$ cat config.mk
export PLATFORM = asap7
export DESIGN_NAME = unidade_controle
export DESIGN_NICKNAME = d
export VERILOG_FILES = /design/src/rtl/unidade_controle.sv
export SDC_FILE = /design/constraint.sdc
export NUM_CORES = 1
export LEC_CHECK = 0
export ABC_CLOCK_PERIOD_IN_PS = 462
export BUFFER_PORTS_ARGS = -buffer_cell BUFx4_ASAP7_75t_R
export CAP_MARGIN = 20
export CORE_MARGIN = 2
export CORE_UTILIZATION = 48
export CORNER = WC
export DETAILED_ROUTE_END_ITERATION = 6
export PLACE_DENSITY_LB_ADDON = 0.12
export SYNTH_ARGS = -nofsm -noshare
export SYNTH_HDL_FRONTEND = slang
export SYNTH_SLANG_ARGS = --single-unit
$ cat constraint.sdc
# times in ps, capacitances in fF
create_clock -name clock -period 462 [get_ports clock]
set_input_delay 46.2 -clock clock [delete_from_list [all_inputs] [get_ports clock]]
set_output_delay 46.2 -clock clock [all_outputs]
set_load 2 [all_outputs]
$ cat src/rtl/unidade_controle.sv
// Multi-cycle control FSM for the 16-bit datapath: latches one instruction
// and sequences bus select, register/ALU latch enables and the immediate.
module unidade_controle #(
  parameter int LARGURA     = 16,
  parameter int LARGURA_IMM = 9
) (
  input  logic               clock,
  input  logic               reset,
  input  logic               run,
  input  logic [LARGURA-1:0] din,
  output logic               ocupado,
  output logic [3:0]         sel,
  output logic [LARGURA-1:0] imm,
  output logic [7:0]         r_in,
  output logic               a_in,
  output logic               g_in,
  output logic [1:0]         alu_op,
  output logic               done,
  output logic               erro,
  output logic [1:0]         estado
);

  // Handshake: run is sampled only while ocupado = 0 (IDLE); the edge that
  // sees run = 1 there captures din into IR. done pulses in the last step,
  // and run may be raised again in the very next (IDLE) cycle.

  typedef enum logic [1:0] {IDLE, T1, T2, T3} estado_t;

  localparam logic [3:0] OP_MV  = 4'b0000;
  localparam logic [3:0] OP_MVI = 4'b0001;
  localparam logic [3:0] OP_ADD = 4'b0010;
  localparam logic [3:0] OP_SUB = 4'b0011;
  localparam logic [3:0] OP_AND = 4'b0100;

  localparam logic [3:0] SEL_IMM  = 4'b1000;
  localparam logic [3:0] SEL_R    = 4'b1001;
  localparam logic [3:0] SEL_NADA = 4'b1111;

  estado_t            state, next_state;
  logic [LARGURA-1:0] ir;
  logic [3:0]         opcode;
  logic [2:0]         rx, ry;

  assign opcode = ir[LARGURA-1 -: 4];
  assign rx     = ir[LARGURA-5 -: 3];
  assign ry     = ir[LARGURA-8 -: 3];
  assign imm    = {{(LARGURA-LARGURA_IMM){ir[LARGURA_IMM-1]}}, ir[LARGURA_IMM-1:0]};
  assign estado = state;

  always_ff @(posedge clock) begin
    if (reset) begin
      state <= IDLE;
      ir    <= '0;
    end else begin
      state <= next_state;
      if (state == IDLE && run) ir <= din;
    end
  end

  always_comb begin
    next_state = state;
    ocupado    = 1'b1;
    sel        = SEL_NADA;
    r_in       = '0;
    a_in       = 1'b0;
    g_in       = 1'b0;
    alu_op     = 2'b00;
    done       = 1'b0;
    erro       = 1'b0;
    case (state)
      IDLE: begin
        ocupado = 1'b0;
        if (run) next_state = T1;
      end
      T1: begin
        case (opcode)
          OP_MV: begin
            sel        = {1'b0, ry};
            r_in       = 8'b1 << rx;
            done       = 1'b1;
            next_state = IDLE;
          end
          OP_MVI: begin
            sel        = SEL_IMM;
            r_in       = 8'b1 << rx;
            done       = 1'b1;
            next_state = IDLE;
          end
          OP_ADD, OP_SUB, OP_AND: begin
            sel        = {1'b0, rx};
            a_in       = 1'b1;
            next_state = T2;
          end
          default: begin
            done       = 1'b1;
            erro       = 1'b1;
            next_state = IDLE;
          end
        endcase
      end
      T2: begin
        sel  = {1'b0, ry};
        g_in = 1'b1;
        case (opcode)
          OP_SUB:  alu_op = 2'b01;
          OP_AND:  alu_op = 2'b10;
          default: alu_op = 2'b00;
        endcase
        next_state = T3;
      end
      T3: begin
        sel        = SEL_R;
        r_in       = 8'b1 << rx;
        done       = 1'b1;
        next_state = IDLE;
      end
      default: next_state = IDLE;
    endcase
  end

endmodule

==> results.md, run 1 <==
- The flow ran to the end, and the final reports show no timing, DRC or antenna violations.
- The pin count of the biggest net entering global routing is 33.
- Cell internal power was estimated by the tool at approximately 0.064 mW.
- Subtracting the final worst setup slack from the clock period gives around 450 ps.
- Port buffering added between 50 and 60 buffers.
- The clock latency on the worst-skew pair is between 60 and 70 ps.
- The worst hold path cell count is 2.
- The global-route wire length before repair is approximately 570 µm.
- The number of max-slew violations in the final report is 0.
- The final total power is slightly above 0.09 mW.
- The number of clock buffers added by TritonCTS is 3.
- The M4 demand-to-capacity share in global routing is 0.0308.
- The total area inside the core boundary comes to 36.2 µm².
- The starting density of the core is 0.505.
- The total grt overflow is 0.
- The number of DRC markers in iteration 0 is 16.
- For this run, the number of Yosys warnings is 1.
- The fmax is about 2200 MHz.
- Together, buffers and inverters on the worst path number 1.
- The number of placed I/O pins is 56.
- The endpoint identified for the worst register-to-register timing path is ir[10].
- In this run the horizontal extent of the chip is just over 10 µm.
- The launch point of the worst reg-to-reg path is estado[0].
- The layer flagged by global routing as most heavily used is M2.
- In the global route stage, overall resource usage came out at 0.0429.
- The synthesized netlist contains 22 unique library cells.
- The number of vias after detailed routing is 1,244.
- 0 antenna diodes ended up in the layout.
- Clock tree synthesis found a total of 18 sinks.
- The startpoint type of the worst setup path is a flop.
- Of the total synthesized cell area, the portion taken by full adders, half adders and majority gates is 0.
- The worst hold path begins at din[15].
- On the worst path, the slowest cell contributes a delay of approximately 120 ps.
- Of the total synthesized cell area, the portion taken by AND, OR, NAND and NOR gates is 0.201.
- The clock root buffer is BUFx2_ASAP7_75t_R.
- Setup violations remaining at the end of the flow were counted as 0.
- Of the total power, combinational logic draws 0.353.
- The detail-routed net length per standard cell is around 1.7 µm.
- The hold violation count in the final report is 0.
- The power density relative to cell area is about 4400 nW/µm².
- In this run the number of H-tree levels came out at 1.
- The placed wire-length estimate is about 300 µm.
- The final routed wirelength across all metal layers is approximately 360 µm.
- A synthesized cell averages about 0.12 µm².
- Data arrives at the worst endpoint at around 400 ps.
- The switching power summed over all nets is between 0.02 and 0.03 mW.
- The worst min-delay path category is in2reg.
- The commonest register cell after synthesis is DFFHQNx1_ASAP7_75t_R.
- The count of max-cap constraint violations is 0.
- The layout overhead on the synthesized area is 15.0%.
- The via-per-instance ratio is roughly 5.8.
- The cell type of the slowest stage on the worst timing path is DFFHQNx1_ASAP7_75t_R.
- The cell taking the most area after synthesis is DFFHQNx1_ASAP7_75t_R.
- The synthesized cell area is about 18 µm².
- Of all flip-flops after synthesis, the portion carrying an async set or reset was 0.
- The worst clock skew on the final layout is about 7.0 ps.
- The peak ir drop on the vdd network is around 1400 µV.
- The proportion of synthesized chip area in sequential cells is 0.287.
- The complex-gate fraction of the synthesized area is 0.210.
- Of the total synthesized cell area, the portion taken by XOR and XNOR cells is 0.
- For this run, global-route usage on M3 was measured as 0.0714.
- Synthesis handed over a netlist of around 150 instances.
- The total DRC errors in the routed layout is 0.
- For hold timing, the worst endpoint is ir[15].
- The number of logic stages on the critical path including buffering is 5.
- The fraction of layout instances using a drive strength above 1 is 0.541.
- Measured along the y axis, the die boundary spans roughly 10 µm.
- The signal on the critical path passes through AND2x2, NAND2x1, AOI211x1, AND2x2, BUFx4.
- The number of global-route vias before repair is 1,168.
- The path depth of the worst reg2reg path is 6.
- Setup total negative slack on the finished layout was measured at 0 ps.
- The relative slew slack is 0.529.
- The top-area cell type share of the netlist area is 0.287.
- The filler cells instantiated in the layout total approximately 200.
- Of the total power, the share spent switching nets is 0.306.
- TritonCTS built the clock tree.
- The worst setup path is of the reg2out kind.
- For the worst setup path, the data required time is just over 400 ps.
- The register area is approximately 5.3 µm².
- The kind of cell with the highest combined delay along the critical path is simple AND/OR/NAND/NOR gates.
- The category of the worst setup path capture point is an output pin.
- The analysis attributes to cell leakage a power of around 300 nW.
- Setup repair after global routing left no endpoint under its margin.
- In the finished design, the share of the clock period the worst path needs comes to 0.964.
- The post-CTS clock slew at the launch and capture registers of the worst setup and hold paths is between 40 and 50 ps.
- For this run, the share of the core covered by cells in the final layout is 0.581.
- The clock passes through at most 2 buffers.
- By instance count, the leading cell after synthesis is BUFx2_ASAP7_75t_R.
- The relative contribution of sequential cells to total power is 0.476.
- After synthesis, the most frequently instantiated cells are 22 x BUFx2_ASAP7_75t_R, 18 x DFFHQNx1_ASAP7_75t_R, 18 x NAND2x1_ASAP7_75t_R, 18 x OA211x2_ASAP7_75t_R, 17 x INVx1_ASAP7_75t_R.
- At the pin with the least slew margin, the transition time is around 150 ps.
- The count of nets left with antenna violations once routing finished came out at 0.
- The standard-cell row count is 22.
- The dominant combinational cell family by area after synthesis is buffers and inverters.
- The register bit total from synthesis is 18.
- After synthesis, the cell types taking the most area are DFFHQNx1_ASAP7_75t_R 29%, OA211x2_ASAP7_75t_R 11%, BUFx6f_ASAP7_75t_R 9.6%.
- The die outline area is between 100 and 150 µm².
- The clock network fraction of total power is 0.171.
- The first-pass iteration count of the detailed router is 4.
- The number of nets in the layout is approximately 190.
- Routability-driven placement finished with a final weighted congestion of slightly above 0.5.
- Among the stages of the critical path, the cell type that occurs most often is AND2x2_ASAP7_75t_R.
- The M2 track demand over resource is 0.0921.
- In this run the register-to-register setup slack is approximately 96 ps.
- Synthesis produced a netlist with a net count of about 170.
- Along the worst path, the maximum fanout reaches 7.
- Summing all multi-input logic gate instances after layout gives approximately 7.5 µm².
-- power by group through the flow --
| stage | logic [mW] | registers [mW] | clock network (mW) |
|---|---|---|---|
| 6_report | 0.0327 | 0.0442 | 0.0158 |
| 3_5_place_dp | 0.0328 | 0.0458 | 0 |
| 5_1_grt | 0.0346 | 0.0446 | 0.0172 |
| 2_1_floorplan | 0.0326 | 0.0442 | 0 |
| 3_3_place_gp | 0.0326 | 0.0457 | 0 |
| 4_1_cts | 0.0329 | 0.0444 | 0.0161 |
-- how the worst max path moves through the flow --
stage                          to  startpoint  slack (ps)
after floorplan            sel[1]   estado[0]         103
after global placement     sel[1]   estado[1]          89
after detailed placement   sel[1]   estado[1]          89
after CTS                  sel[1]   estado[1]           7
after global routing      r_in[3]      ir[13]           2
final                     r_in[3]      ir[13]          17
-- worst register-to-register path, delay by kind of cell (launching register included) --
family                 cells  stage delay [ps]
AOI/OAI and AO/OA          1               43
buffers and inverters      2              107
DFF                        1               99
and+or+nand+nor            3               95
-- flip-flops by register name, indices dropped and copies added, names as in the netlist --
name	cells
ir	16
estado	2
-- stage by stage --
stage	hold slack [ps]	setup WS [ps]	area (µm²)	instances
floorplan	102	103	18.3	154
global placement	114	88.8	20.7	212
detailed placement	114	88.5	20.7	212
CTS	34.1	6.97	21.0	215
global route	30.3	2.30	21.1	216
finish	33.6	16.7	21.1	216
-- layout by cell type, fill, tap and decap left out, types with 2 or more instances in the layout --
cell / n
OA211x2_ASAP7_75t_R: 18
DFFHQNx2_ASAP7_75t_R: 2
BUFx2_ASAP7_75t_R: 5
INVx1_ASAP7_75t_R: 17
AOI211x1_ASAP7_75t_R: 3
AO21x1_ASAP7_75t_R: 5
INVx2_ASAP7_75t_R: 2
AND4x1_ASAP7_75t_R: 3
AND3x1_ASAP7_75t_R: 10
AND2x2_ASAP7_75t_R: 4
NAND2x1_ASAP7_75t_R: 18
NOR2x1_ASAP7_75t_R: 3
BUFx4_ASAP7_75t_R: 55
OA21x2_ASAP7_75t_R: 4
DFFHQNx1_ASAP7_75t_R: 16
-- metal layers --
layer	vias to the layer above	routed length, µm
M1	509	-
M2	631	142
M3	79	140
M4	25	52
M5	0	26
M6	0	0
M7	-	0
-- cell families after synthesis --
kind of cell / count (synthesis)
buf+inv: 62
flops: 18
compound gates: 33
simple gates: 41
-- area by class of cell --
| class | instances | area share |
|---|---|---|
| clock buffers | 3 | 0.0104 |
| inverters | 19 | 0.0409 |
| multi-input cells | 74 | 0.358 |
| flip-flops and latches | 18 | 0.251 |
| well taps | 44 | 0.0609 |
| repair buffers | 58 | 0.279 |
-- what timing repair did --
item,4_1_cts,5_1_grt
setup endpoints to repair,0,4
hold buffers,0,0
resized for setup,0,2
setup buffers,0,1
(Power assumes the default switching activity.)
==> run 2: changes to the inputs <==
--- a/config.mk
+++ b/config.mk
@@ -9,8 +9,9 @@
 export BUFFER_PORTS_ARGS = -buffer_cell BUFx4_ASAP7_75t_R
 export CAP_MARGIN = 20
 export CORE_MARGIN = 2
-export CORE_UTILIZATION = 48
+export CORE_UTILIZATION = 50
 export CORNER = WC
+export CTS_BUF_LIST = BUFx8_ASAP7_75t_R BUFx16f_ASAP7_75t_R
 export DETAILED_ROUTE_END_ITERATION = 6
 export PLACE_DENSITY_LB_ADDON = 0.12
 export SYNTH_ARGS = -nofsm -noshare
==> run 2 against run 1 <==
Effect of this change:
- via count decreased by 0.48%
- largest cell class unchanged
- sequential power increased by 1%
- critical path type unchanged
- maximum frequency decreased by 0.57%
- worst hold slack improved by 11 ps
- sequential share of layout area decreased by 0.51 points
- first-iteration DRC count increased by 25%
- clock power increased by 120%
- final cell count decreased by 0.93%
- register-to-register slack improved by 6 ps
- critical path depth decreased by 1
- flip-flop and latch count unchanged
==> results.md, run 2 (synthesis gave the netlist of run 1 again) <==
- The flow ran to the end, and the final reports show no timing, DRC or antenna violations.
- The register area is 5.25 µm² (-0.55%).
- The hold violation count in the final report is 0 (unchanged).
- ir holds more flip-flops than any other register.
- The clock root buffer is BUFx8_ASAP7_75t_R.
- The final total power is 0.112 mW (+21%).
- TritonCTS built the clock tree.
- The post-CTS setup buffer count is 0 (unchanged).
- The total grt overflow is 0 (unchanged).
- The worst hold path belongs to the class in2reg.
- The critical path in this run is classified as reg2out.
- The delay of the slowest cell on the worst path is 131 ps (+14 ps).
- The total area of multi-input combinational cells is 7.54 µm² (unchanged).
- The static leakage power is 314 nW (+2.7%).
- The count of antenna diodes in the layout is 0 (unchanged).
- The number of buffers created by CTS came to 3 (unchanged).
- The startpoint type of the worst setup path is a flop.
- The slowest stage of the critical path is the DFFHQNx1_ASAP7_75t_R cell.
- The detail-routed net length per standard cell came to 1.76 µm (+5.1%).
- The number of H-tree branching levels was 1 (unchanged).
- The post-CTS resize count is 0 (unchanged).
- The total DRC errors in the routed layout is 0 (unchanged).
- The horizontal die dimension is 10.1 µm (-1.2%).
- The die outline area is 101 µm² (-2.4%).
- The number of global-route vias before repair is 1,202 (+2.9%).
- The worst hold-check slack was 45.0 ps (+11.4 ps).
- The count of max-cap constraint violations is 0 (unchanged).
- The die boundary height is 10.1 µm (-1.2%).
- The sum of negative setup slack was 0 ps (unchanged).
- The standard-cell row count is 21 (-4.5%).
- The pin count of the biggest net entering global routing came to 33 (unchanged).
- Walking the worst path, the cells encountered are AND3x1, OA21x2, AO221x1, BUFx4.
- The count of input and output buffers came to 55 (unchanged).
- The first-pass iteration count of the detailed router was 2 (-2).
- The setup violation total in the final timing report came to 0 (unchanged).
- The number of max-slew violations in the final report was 0 (unchanged).
- The final RePlAce weighted congestion is 0.495 (-1.6%).
- The post-detailed-route count of antenna-violating nets is 0 (unchanged).
- The area growth from synthesis to layout is 16.7%.
- The total number of clock tree sinks came to 18 (unchanged).
- The worst clock skew on the final layout is 2.20 ps (-4.78 ps).
- The final routed wirelength across all metal layers was 377 µm (+4.1%).
- The placed wire-length estimate is 317 µm (+5.5%).
- The data arrival time of the worst path is 402 ps (+3 ps).
- The slew at the pin with the worst max-slew slack is 149 ps (-2.15 ps).
- The total of hold buffers inserted after clock tree synthesis is 0 (unchanged).
- The clock latency on the worst-skew pair is 63 ps (-3 ps).
- The overall fraction of global-route tracks in use is 0.0458 (+0.00292).
- The total core area is 34.0 µm² (-6.2%).
- Setup repair after global routing left no endpoint under its margin.
- The relative slew slack is 0.536 (+0.00673).
- The filler cell count is 205 (+2.0%).
- The global-route wire length before repair was 593 µm (+3.3%).
- The worst path required time is 416 ps (about the same).
- The maximum buffer depth of the clock tree came to 2 (unchanged).
- The power density relative to cell area is 5240 nW/µm² (+19%).
- The flip-flop count of the largest register, all copies and words added is 16 (unchanged).
- The fraction of layout instances using a drive strength above 1 is 0.529 (-0.0116).
- The shortest clock period the worst path allows after layout is 448 ps (+2.57 ps).
- The category of the worst setup path capture point is an output pin.
- The number of DRC markers in iteration 0 is 20 (+4).
- The fraction of the cycle the final worst path needs is 0.969 (+0.00557).
- The via-per-instance ratio is 5.79 (+0.45%).
- The number of placed I/O pins is 56 (unchanged).
- The total buffers and inverters traversed by the critical path is 1 (unchanged).
- The library cells used most frequently in the layout, excluding fill and tap cells, are 55 x BUFx4_ASAP7_75t_R, 18 x NAND2x1_ASAP7_75t_R, 18 x OA211x2_ASAP7_75t_R, 18 x DFFHQNx1_ASAP7_75t_R, 17 x INVx1_ASAP7_75t_R.
- The final core area utilization is 0.629 (+0.0481).
- The register-to-register setup slack is 102 ps (+6 ps).
- The most common library cell in the layout ignoring fill and taps is BUFx4_ASAP7_75t_R.
- The highest net fanout along the worst path is 9 (+2).
- The starting density of the core came to 0.539 (+0.0336).
- The fmax was 2230 MHz (-0.57%).
- The post-CTS clock slew at the launch and capture registers of the worst setup and hold paths is 22 ps (-27 ps).
- The number of vias after detailed routing came to 1,238 (-0.48%).
- The number of nets in the layout is 192 (-0.52%).
- The kind of cell with the highest combined delay on the critical path is flip-flops.
- The peak ir drop on the vdd network is 1580 µV (+10%).
## run 2: cell type report
type | count | area share
inverters | 19 | 0.0402
clock buffers | 4 | 0.0327
multi-input cells | 74 | 0.353
flip-flops and latches | 18 | 0.246
well taps | 42 | 0.0573
repair buffers | 57 | 0.271
## run 2: worst paths after layout
kind,from,endpoint,depth (start not counted)
min reg2reg,ir[0],ir[0],2
max,estado[1],sel[1],4
min,din[14],ir[14],2
max reg2reg,estado[1],ir[2],5
## run 2: worst reg2reg max path, stage delays in order (launching register included)
cell                  delay [ps]
DFFHQNx1_ASAP7_75t_R         127
NAND2x2_ASAP7_75t_R           48
OR2x2_ASAP7_75t_R             38
BUFx5_ASAP7_75t_R             60
NAND2x1_ASAP7_75t_R           27
OA211x2_ASAP7_75t_R           56
## run 2: power breakdown
group | leakage (nW) | switching (mW) | internal (mW)
clock | 13.2 | 0.0118 | 0.0229
combinational | 251 | 0.0137 | 0.0185
sequential | 50.5 | 0.00422 | 0.0404
## run 2: layer usage
metal  vias up  wire, µm  global-route usage
M1         508         -                   -
M2         623       141              0.0865
M3          76       159              0.0848
M4          31        44              0.0328
M5           0        30              0.0221
M6           0         0                   0
M7           -         0                   0
## run 2: stage by stage
step	area (µm²)	worst slack, ps	std cells
floorplan	18.3	103	154
global placement	20.7	90.3	210
detailed placement	20.7	85.3	210
CTS	21.4	14.0	214
global route	21.4	0.702	214
finish	21.4	14.2	214
